<file path="config.mk">
export PLATFORM = ihp-sg13g2
export DESIGN_NAME = tff_toggle_arb
export DESIGN_NICKNAME = d
export VERILOG_FILES = /design/src/rtl/tff_toggle_arb.sv
export SDC_FILE = /design/constraint.sdc
export NUM_CORES = 1
export LEC_CHECK = 0
export BUFFER_PORTS_ARGS = -buffer_cell sg13g2_buf_2
export CAP_MARGIN = 20
export CORE_ASPECT_RATIO = 0.75
export CORE_MARGIN = 20
export CORE_UTILIZATION = 25
export CTS_BUF_LIST = sg13g2_buf_2 sg13g2_buf_4 sg13g2_buf_8
export DETAILED_ROUTE_END_ITERATION = 6
export PLACE_DENSITY = 0.54
export SYNTH_ARGS = -nofsm -noshare
export SYNTH_HDL_FRONTEND = slang
export SYNTH_SLANG_ARGS = --single-unit
</file>
<file path="constraint.sdc">
create_clock -name clk -period 2.4 [get_ports clk]
set_input_delay 0.12 -clock clk [delete_from_list [all_inputs] [get_ports clk]]
set_output_delay 0.12 -clock clk [all_outputs]
set_load 0.05 [all_outputs]
</file>
<file path="src/rtl/tff_toggle_arb.sv">
// Round-robin arbiter that grants one of four requesters a burst of toggle
// cycles on a shared T flip-flop, with a local model of the flop state.
module tff_toggle_arb #(
  parameter int CNT_W = 4
) (
  input  logic                 clk,
  input  logic                 rst,
  input  logic [3:0]           req,
  input  logic [4*CNT_W-1:0]   cnt_in,
  input  logic                 abort,
  output logic [3:0]           gnt,
  output logic                 tog,
  output logic                 done,
  output logic                 busy,
  output logic                 q_exp,
  output logic [7:0]           tog_total
);

  typedef enum logic [1:0] {
    S_IDLE   = 2'd0,
    S_TOGGLE = 2'd1,
    S_DONE   = 2'd2
  } state_t;

  state_t             state_q, state_d;
  logic [3:0]         gnt_q, gnt_d;
  logic [1:0]         idx_q, idx_d;
  logic [1:0]         ptr_q, ptr_d;
  logic [CNT_W-1:0]   rem_q, rem_d;
  logic               q_q;
  logic [7:0]         tot_q;

  logic [2:0]         pick;
  logic [CNT_W-1:0]   pick_cnt;

  // {found, index}: first requesting bit at or after p, wrapping mod 4.
  function automatic logic [2:0] rr_pick(input logic [3:0] r, input logic [1:0] p);
    logic [2:0] res;
    logic [1:0] j;
    res = 3'b000;
    for (int off = 3; off >= 0; off--) begin
      j = p + 2'(off);
      if (r[j]) res = {1'b1, j};
    end
    return res;
  endfunction

  function automatic logic [CNT_W-1:0] cnt_slice(input logic [4*CNT_W-1:0] c,
                                                 input logic [1:0] sel);
    logic [CNT_W-1:0] v;
    v = '0;
    for (int i = 0; i < 4; i++) begin
      if (sel == 2'(i)) v = c[i*CNT_W +: CNT_W];
    end
    return v;
  endfunction

  assign pick     = rr_pick(req, ptr_q);
  assign pick_cnt = cnt_slice(cnt_in, pick[1:0]);

  always_comb begin
    state_d = state_q;
    gnt_d   = gnt_q;
    idx_d   = idx_q;
    ptr_d   = ptr_q;
    rem_d   = rem_q;
    unique case (state_q)
      S_IDLE: begin
        if (pick[2]) begin
          idx_d   = pick[1:0];
          gnt_d   = 4'b0001 << pick[1:0];
          rem_d   = pick_cnt;
          state_d = (pick_cnt != '0) ? S_TOGGLE : S_DONE;
        end
      end
      S_TOGGLE: begin
        rem_d = rem_q - {{(CNT_W-1){1'b0}}, 1'b1};
        // Abort wins over the final-count transition into DONE.
        if (abort) begin
          state_d = S_IDLE;
          gnt_d   = 4'b0000;
          ptr_d   = idx_q + 2'd1;
          rem_d   = '0;
        end else if (rem_q == {{(CNT_W-1){1'b0}}, 1'b1}) begin
          state_d = S_DONE;
        end
      end
      S_DONE: begin
        state_d = S_IDLE;
        gnt_d   = 4'b0000;
        ptr_d   = idx_q + 2'd1;
        rem_d   = '0;
      end
      default: begin
        state_d = S_IDLE;
        gnt_d   = 4'b0000;
      end
    endcase
  end

  always_ff @(posedge clk) begin
    if (rst) begin
      state_q <= S_IDLE;
      gnt_q   <= 4'b0000;
      idx_q   <= 2'd0;
      ptr_q   <= 2'd0;
      rem_q   <= '0;
    end else begin
      state_q <= state_d;
      gnt_q   <= gnt_d;
      idx_q   <= idx_d;
      ptr_q   <= ptr_d;
      rem_q   <= rem_d;
    end
  end

  // Mirror of the shared flop and a wrapping count of toggle cycles.
  always_ff @(posedge clk) begin
    if (rst) begin
      q_q   <= 1'b0;
      tot_q <= 8'd0;
    end else if (tog) begin
      q_q   <= ~q_q;
      tot_q <= tot_q + 8'd1;
    end
  end

  assign gnt       = gnt_q;
  assign tog       = (state_q == S_TOGGLE);
  assign done      = (state_q == S_DONE);
  assign busy      = (state_q != S_IDLE);
  assign q_exp     = q_q;
  assign tog_total = tot_q;

endmodule

</file>
# --- Word level (Yosys, flattened, before mapping) ---
# Cells that the tools add are included.
classes:
  reduce_logical: 11
  eq_ne: 9
  n_mux: 29
  shift: 1
  bitwise_logic: 1
  order_cmp: 4
  addsub: 6
op_table:
  columns: ["operator", "n"]
  rows:
  - ["$mux 4", 8]
  - ["$lt 2x3->1 const B", 4]
  - ["$mux 3", 4]
  - ["$pmux 4 s3", 1]
  - ["$mux 2", 5]
  - ["$reduce_and 2->1", 5]
  - ["$add 8x1->8 const B", 1]
  - ["$bmux 1 s2", 4]
  - ["$pmux 2 s2", 2]
  - ["$pmux 4 s2", 1]
  - ["$eq 2x2->1 const B", 3]
  - ["$add 2x1->2 const B", 2]
  - ["$add 2x2->2 const B", 2]
  - ["$eq 2x1->1 const B", 2]
  - ["$eq 4x1->1 const B", 1]
  - ["$logic_not 2->1", 2]
  - ["$mux 1", 4]
  - ["$ne 2x2->1 const B", 2]
  - ["$reduce_bool 2->1", 2]
  - ["$reduce_bool 4->1", 1]
  - ["$shl 1x2->4 const A", 1]
  - ["$sub 4x1->4 const B", 1]
  - ["$ne 3x2->1 const B", 1]
  - ["$reduce_bool 3->1", 1]
  - ["$not 1->1", 1]
totals:
  wordCells: 68
  out_inout_bits: 16
  in_bits: 23
  reg_bits: 23

# --- Depth between registers and ports, before layout ---
# Gate-level depths: netlist (run 1).
depth:
  ltp_word: 16
  mapped_depth: 7
  ltp_nobuf: 6

# --- Least setup slack after synthesis (run 1) ---
# OpenSTA, ideal clock, no wires.
synth_timing:
  path_kind: "register -> register"
  startpoint: "register ptr_q[1]"
  endpoint: "register state_q[1]"
  period_less_slack_ns: 1.250
  arrival_time_ns: 1.132
  required_time_ns: 2.283
  n_path_buf: 1
  path_stages_with_launch: 7
  slack_ns: 1.150
  setup_time_ns: 0.117
  path_cell_list: "dfrbpq_1 mux2_1 a221oi_1 buf_2 mux4_1 nor4_2 a21o_1"
synth_via:
  elab_chain_len: 16
  elab_cells_between_ends: 29
  cone_classes: "3 x add/sub; 4 x eq/ne; 19 x mux; 3 x reduce/logical"
synth_rtl:
  columns: ["item", "line", "text"]
  rows:
  - ["from (decl)", "28", "logic [1:0] ptr_q, ptr_d;"]
  - ["from (signal assigned)", "112", "ptr_q <= ptr_d;"]
  - ["$add 2x2->2", "42", "j = p + 2'(off);"]
  - ["$bmux 1 s2", "43", "if (r[j]) res = {1'b1, j};"]
  - ["$mux 1 (implied by the code)", "43", null]
  - ["$mux 3 (3 in series)", "43", null]
  - ["$mux 3 (*)", "43", null]
  - ["$logic_not 2->1", "53", "if (sel == 2'(i)) v = c[i*CNT_W +: CNT_W];"]
  - ["$mux 4 (4 in series)", "53", null]
  - ["$reduce_bool 4->1", "73", "state_d = (pick_cnt != '0) ? S_TOGGLE : S_DONE;"]
  - ["$mux 2", "73", null]
  - ["$mux 2", "69", "if (pick[2]) begin"]
  - ["$pmux 2 s2", "67", "unique case (state_q)"]
  - ["to (signal assigned)", "109", "state_q <= state_d;"]
  - ["to (decl)", "25", "state_t state_q, state_d;"]
# Mark *: on every way between the ends. The rest lies on a longest branch, timed or not. The select of a mux whose other input is x is not followed.
# A chain may end at the register's enable or synchronous reset.

# --- Final worst setup path (run 1) ---
# Same ends and word-level chain as after synthesis.

==> flow_summary.yaml, run 1 <==
floorplan:
  initial_utilization: 0.264
  rows: 21
  ios: 39
  nWellTaps: 0
  die_w_um: 152
  dieArea_um2: 18700
  dieHeight_um: 124
  core_region_area_um2: 8840
routing:
  drtIter0Drc: 57
  wl_per_cell_um: 23.1
  drt_first_pass_iters: 4
  ant_nets: 0
  avgViaCountPerCell: 5.27
  remaining_drc_errors: 0
  via_count: 1059
  wl_um: 4640
final_layout:
  nets: 225
  diodes: 0
  fillers: 596
  seq_area_um2: 1130
  syn_to_final_growth_pct: 23.6
  fin_util: 0.326
  drive_gt1_frac: 0.229
  multiInputGateArea_um2: 1100
synthesis:
  yosysWarnings: 1
  synth_ff_type: "dfrbpq_1"
  netlist_area_um2: 2330
  synthTopCellsByArea: "dfrbpq_1, nor2_1, mux4_1"
  yosysSeqAreaShare: 0.483
  syn_area_per_cell_um2: 17.0
  syn_inst: 137
  yosysTopAreaCell: "dfrbpq_1"
  synth.top_cell.area_share: 0.483
  ys_seq_elements: 23
  yosysUniqueCellTypes: 28
flow_run:
  max_cap_violations: 0
clock_tree:
  numCtsBuffers: 5
  cts_setup_buffers: 0
  cts_root_buf: "buf_4"
  cts_tree: "done"
  clk_latency_ns: 0.19
  htreeDepth: 2
  clkSinkCount: 23
  path_clk_slew_ns: 0.05
  post_cts_resized: 0
  ctsHoldBuffers: 0
  cts_buffer_depth: 2
timing:
  slew_headroom: 0.793
  grt_setup_unrepaired: "no"
  hold_viol: 0
  fin_skew_ns: 0.00526
  fmax_mhz: 627
  setup_tns_ns: 0
  drv_slew: 0
  fin_crit_ns: 1.60
  setup_ws_ns: 0.805
  drv_fanout: 0
  tightest_slew_ns: 0.520
  finalSetupViolCount: 0
  period_share: 0.665
placed_design:
  globalplace.congestion: 0.498
  portBuffers: 38
  post-dp-hpwl_um: 3900
  pre_cts_ws_ns: 0.807
worst_setup_path:
  cp_max_fo: 6
  crit_chain: "mux2_1 > a221oi_1 > mux4_1 > nor4_2 > a21o_1"
  critPathBufInv: 0
  required_ns: 2.48
  end_kind: "flip-flop"
  cp_slowest_cell: "a221oi_1"
  worstPathArrival_ns: 1.68
  start_kind: "flip-flop"
  crit_type: "reg -> reg"
  max_stage_delay_ns: 0.43
  cpLargestDelayFamily: "compound AO/OA/AOI/OAI gates"
global_routing:
  grt_pass1_vias: 1158
  grt.overflow.total: 0
  grt_usage: 0.0357
  grt_pass1_wl_um: 7340
  busiest_layer: "Metal2"
  grtUsagemetal2: 0.0871
  grt_use_metal3: 0.0593
  antenna_found_initial: 0
  use_metal4: 0
  grt_max_degree: 9
power_and_ir_drop:
  peakVddDrop_uv: 2800
  p_per_area_nw_per_um2: 357
  p_leak_nw: 381
min_path:
  hp-class: "in -> reg"
status:
  outcome: "finished clean"
[Yosys cell counts, types with 2 or more instances]
master    count
and2_1        2
nor3_1        2
dfrbpq_1     23
nand3_1       3
nor2b_1       8
o21ai_1      10
nor2_1       22
xnor2_1       6
a21oi_1       8
nand2b_1      2
or2_1         3
xor2_1        6
inv_1         7
nand4_1       2
nor4_1        2
buf_1         3
a221oi_1      2
mux4_1        4
buf_4         2
nand2_1       6
a22oi_1       7
[tightest hold or removal path, stage by stage]
cell and delay [ns]:
buf_2 0.08, nor2_1 0.05, nand2b_1 0.04, o21ai_1 0.05
[layer usage]
layer	part of all wire	up-vias	wire [um]
Metal5	0	-	0
Metal4	0.014	0	67
Metal3	0.43	16	2000
Metal2	0.55	442	2570
Metal1	-	601	-
[kinds of logic (layout without fill, tap and decap cells)]
logic type / Yosys count / after routing / share of synthesized area
buffers and inverters: 13 / 55 / 0.0420
and+or+nand+nor: 54 / 54 / 0.198
DFF: 23 / 23 / 0.483
xor gates and xnor gates: 12 / 12 / 0.0747
AOI/OAI and AO/OA: 29 / 29 / 0.127
muxes: 5 / 5 / 0.0731
other: 1 / 23 / 0.00311
[worst paths after layout]
| path | start | end | slack (ns) | cells past startpoint |
|---|---|---|---|---|
| worst min-delay path | rst | state_q[0] | 0.19 | 4 |
| worst max-delay path | ptr_q[1] | state_q[1] | 0.80 | 5 |
| worst max register to register | ptr_q[1] | state_q[1] | 0.80 | 5 |
| worst min register to register | gnt[3] | gnt[3] | 0.32 | 2 |
[placed cells by master (no fill, tap or decap), drive strengths merged, types with 3 or more instances in the layout]
master	count
a21oi	9
a22oi	7
buf	47
dfrbpq	23
inv	8
mux4	4
nand2	6
nand3	3
nor2	23
nor2b	8
nor4	3
o21ai	10
or2	3
tiehi	23
xnor2	6
xor2	6
[state kept, by name, indices dropped and copies added (netlist names)]
name and count:
tog_total 8, gnt 4, state_q 2, idx_q 2, q_exp 1, rem_q 4, ptr_q 2
[power breakdown]
part | total (W) | switching [W] | internal (W)
sequential | 0.000613 | 0.0000300 | 0.000583
clock | 0.000160 | 0.0000818 | 0.0000780
combinational | 0.000257 | 0.000151 | 0.000106
total | 0.00103 | 0.000263 | 0.000768
[cell type report]
| class | count | area share |
|---|---|---|
| clock buffers | 5 | 0.0252 |
| clock inverters | 1 | 0.00189 |
| inverters | 7 | 0.0132 |
| multi-input cells | 100 | 0.382 |
| flip-flops and latches | 23 | 0.391 |
| tie cells | 23 | 0.0579 |
| repair buffers | 42 | 0.130 |
[stage by stage]
step                      std cells  power [W]  instance area, um^2  hold slack [ns]
after floorplan                 159   0.000814                 2490            0.257
after global placement          195   0.000881                 2810            0.308
after detailed placement        195   0.000879                 2810            0.315
after CTS                       201    0.00104                 2880            0.183
after global routing            201    0.00108                 2880            0.216
final                           201    0.00103                 2880            0.189
Note: power is estimated with default switching activity, not from simulation.
==> inputs of run 2 (changes only) <==
clock period = 1.5 ns   (was 2.4 ns; I/O delays follow)
==> flow_summary.yaml, run 2 (synthesis gave the netlist of run 1 again) <==
worst_setup_path:
  end_kind: "flip-flop"
  required_ns: 1.57
  r2r_start: "ptr_q[1]"
  cpLargestDelayFamily: "multiplexers"
  crit_start: "ptr_q[1]"
  crit_type: "reg -> reg"
  cp_slowest_cell: "a221oi_1"
  worstPathArrival_ns: 1.47
  critPathBufInv: 1
  start_kind: "flip-flop"
  crit_chain: "mux2_1 > a221oi_1 > buf_1 > mux4_1 > nor4_2 > a21o_1"
  max_stage_delay_ns: 0.22
  cp_max_fo: 5
routing:
  avgViaCountPerCell: 5.25
  via_count: 1066
  wl_per_cell_um: 22.4
  remaining_drc_errors: 0
  drtIter0Drc: 38
  drt_first_pass_iters: 3
  ant_nets: 0
  wl_um: 4550
timing:
  hold_viol: 0
  setup_tns_ns: 0
  finalSetupViolCount: 0
  period_share: 0.932
  drv_fanout: 0
  tightest_slew_ns: 0.251
  fmax_mhz: 715
  fin_crit_ns: 1.40
  holdWs_ns: 0.0770
  fin_skew_ns: 0.00261
  slew_headroom: 0.900
  drv_slew: 0
  grt_setup_unrepaired: "no"
final_layout:
  syn_to_final_growth_pct: 24.3
  finalNonFillerCells: 203
  fillers: 601
  nets: 227
  layout_commonest_cell: "buf_2"
  largest_reg_flops: 8
  final_cell_mix: "buf_2, dfrbpq_1, tiehi"
  drive_gt1_frac: 0.232
  diodes: 0
  design_area_um2: 2900
placed_design:
  dp_cells: 197
  placed_area_um2: 2820
  post-dp-hpwl_um: 3830
  portBuffers: 38
  globalplace.congestion: 0.494
power_and_ir_drop:
  comb_power_share: 0.255
  swShare: 0.253
  p_per_area_nw_per_um2: 567
  p_leak_nw: 381
  p_seq_frac: 0.593
  internal_power_w: 0.00123
  p_clk_frac: 0.152
  peakVddDrop_uv: 4280
  p_switching_w: 0.000416
global_routing:
  grt_pass1_vias: 1206
  grt_usage: 0.0346
  antenna_found_initial: 0
  grt_max_degree: 9
  grt_pass1_wl_um: 7230
  grt.overflow.total: 0
clock_tree:
  post_cts_resized: 0
  htreeDepth: 2
  path_clk_slew_ns: 0.04
  clkSinkCount: 23
  ctsHoldBuffers: 0
  cts_root_buf: "buf_4"
  cts_tree: "done"
  cts_buffer_depth: 2
  cts_setup_buffers: 0
  clk_latency_ns: 0.19
  numCtsBuffers: 5
floorplan:
  ios: 39
  core_region_area_um2: 8840
  nWellTaps: 0
  dieHeight_um: 124
  rows: 21
  dieArea_um2: 18700
  die_w_um: 152
  initial_utilization: 0.264
min_path:
  hp-class: "in -> reg"
  worstHoldStart: "rst"
flow_run:
  max_cap_violations: 0
status:
  outcome: "finished clean"
run 2: routing by layer:
metal | GRT usage | wire [um] | vias up
Metal1 | - | - | 604
Metal2 | 0.0832 | 2570 | 460
Metal3 | 0.0582 | 1960 | 2
Metal4 | 0 | 12 | 0
Metal5 | 0 | 0 | -
run 2: path summary, 6_finish.rpt:
kind                  endpoint  slack (ns)  depth (start not counted)
setup / recovery    state_q[1]        0.10                          6
setup reg to reg    state_q[1]        0.10                          6
hold / removal    tog_total[4]        0.08                          2
hold reg to reg       rem_q[1]        0.32                          2
run 2: cell type report:
cell class                      count  area (um^2)  share of cell area
Inverter                            7         38.1              0.0131
Multi-Input combinational cell    100         1100               0.380
Clock buffer                        5         72.6              0.0250
Tie cell                           23          167              0.0575
Clock inverter                      1         5.44             0.00188
Sequential cell                    23         1130               0.388
Timing Repair Buffer               44          390               0.134
run 2: power by group through the flow:
| stage | Combinational, W | Clock (W) | Sequential, W |
|---|---|---|---|
| after floorplan | 0.000274 | 0 | 0.00103 |
| after global placement | 0.000423 | 0 | 0.000989 |
| after detailed placement | 0.000417 | 0 | 0.000989 |
| after CTS | 0.000419 | 0.000266 | 0.000978 |
| after global routing | 0.000460 | 0.000283 | 0.000982 |
| final | 0.000419 | 0.000250 | 0.000977 |
run 2: through the flow:
step	power, W	worst slack (ns)	utilization
after global routing	0.00173	0.00682	0.328
after global placement	0.00141	0.141	0.319
final	0.00165	0.102	0.328
after floorplan	0.00130	0.250	-
after CTS	0.00166	0.0927	0.328
after detailed placement	0.00141	0.105	0.319
==> inputs of run 3 (changes only) <==
PLACE_DENSITY = default   (was 0.54)
==> flow_summary.yaml, run 3 (synthesis gave the netlist of run 1 again) <==
clock_tree:
  cts_buffer_depth: 2
  clk_latency_ns: 0.19
  path_clk_slew_ns: 0.05
  cts_setup_buffers: 0
  ctsHoldBuffers: 0
  post_cts_resized: 0
  clkSinkCount: 23
  htreeDepth: 2
  cts_tree: "done"
  cts_root_buf: "buf_4"
  numCtsBuffers: 5
floorplan:
  dieHeight_um: 124
  dieArea_um2: 18700
  core_region_area_um2: 8840
  nWellTaps: 0
  ios: 39
  initial_utilization: 0.264
  die_w_um: 152
  rows: 21
routing:
  ant_nets: 0
  wl_metal3_um: 1910
  drt_first_pass_iters: 4
  top_layer: "Metal4"
  wl_um: 4740
  via_count: 1074
  drtIter0Drc: 52
  wl_per_cell_um: 23.2
  avgViaCountPerCell: 5.26
  wl_metal4_um: 49
  remaining_drc_errors: 0
  wl_metal2_um: 2780
final_layout:
  syn_to_final_growth_pct: 24.6
  seq_area_um2: 1130
  multiInputGateArea_um2: 1100
  final_cell_mix: "buf_2, dfrbpq_1, tiehi"
  fillers: 589
  diodes: 0
  drive_gt1_frac: 0.230
  nets: 228
  layout_commonest_cell: "buf_2"
  largest_reg_flops: 8
min_path:
  holdPathStages: 2
  hp-class: "in -> reg"
  worstHoldStart: "rst"
power_and_ir_drop:
  internal_power_w: 0.00123
  power_w: 0.00166
  p_seq_frac: 0.590
  comb_power_share: 0.252
  p_per_area_nw_per_um2: 570
  p_leak_nw: 379
  p_switching_w: 0.000426
  peakVddDrop_uv: 2920
  swShare: 0.257
  p_clk_frac: 0.158
timing:
  fmax_mhz: 704
  period_share: 0.947
  tightest_slew_ns: 0.296
  finalSetupViolCount: 0
  setup_tns_ns: 0
  grt_setup_unrepaired: "no"
  drv_fanout: 0
  fin_crit_ns: 1.42
  slew_headroom: 0.882
  drv_slew: 0
  hold_viol: 0
  fin_skew_ns: 0.00475
worst_setup_path:
  worstPathArrival_ns: 1.50
  required_ns: 1.58
  crit_type: "reg -> reg"
  start_kind: "flip-flop"
  end_kind: "flip-flop"
  cp_max_fo: 5
  crit_start: "ptr_q[1]"
  r2r_start: "ptr_q[1]"
  rr_worst_depth: 6
flow_run:
  max_cap_violations: 0
global_routing:
  grt_max_degree: 9
  grt_usage: 0.0363
  grt_pass1_vias: 1153
  grt.overflow.total: 0
  antenna_found_initial: 0
  grt_pass1_wl_um: 7560
placed_design:
  portBuffers: 38
  post-dp-hpwl_um: 3970
  globalplace.congestion: 0.484
status:
  outcome: "finished clean"
-- run 3: path summary, 6_finish.rpt --
path | end | slack [ns]
max | state_q[1] | 0.08
min | tog_total[5] | 0.05
max reg2reg | state_q[1] | 0.08
min reg2reg | gnt[2] | 0.31
-- run 3: power by group through the flow --
| stage | sequential [W] | combinational [W] | clock [W] |
|---|---|---|---|
| finish | 0.000978 | 0.000417 | 0.000261 |
| global route | 0.000986 | 0.000456 | 0.000296 |
| CTS | 0.000979 | 0.000423 | 0.000275 |
| detailed placement | 0.000990 | 0.000421 | 0 |
| global placement | 0.000987 | 0.000420 | 0 |
| floorplan | 0.00103 | 0.000274 | 0 |
-- run 3: critical path: stages (launching register included) --
cell	delay, ns
dfrbpq_1	0.22
mux2_1	0.17
a221oi_1	0.22
buf_1	0.19
mux4_1	0.19
nor4_2	0.18
a21o_1	0.13
-- run 3: through the flow --
stage / std cells / instance area, um^2 / utilization / hold WS (ns) / setup WS (ns)
floorplan: 159 / 2490 / - / 0.212 / 0.250
global placement: 198 / 2830 / 0.320 / 0.265 / 0.143
detailed placement: 198 / 2830 / 0.320 / 0.257 / 0.0939
CTS: 204 / 2910 / 0.329 / 0.0489 / 0.0783
global route: 204 / 2910 / 0.329 / 0.0461 / 0.00108
finish: 204 / 2910 / 0.329 / 0.0516 / 0.0793
-- run 3: area by class of cell --
type                            count  area share
Clock inverter                      1     0.00187
Timing Repair Buffer               45       0.137
Sequential cell                    23       0.387
Tie cell                           23      0.0574
Clock buffer                        5      0.0250
Multi-Input combinational cell    100       0.379
Inverter                            7      0.0131
-- run 3: layer usage --
layer / track usage / vias to the layer above
Metal5: 0 / -
Metal2: 0.0949 / 457
Metal1: - / 603
Metal3: 0.0555 / 14
Metal4: 0 / 0
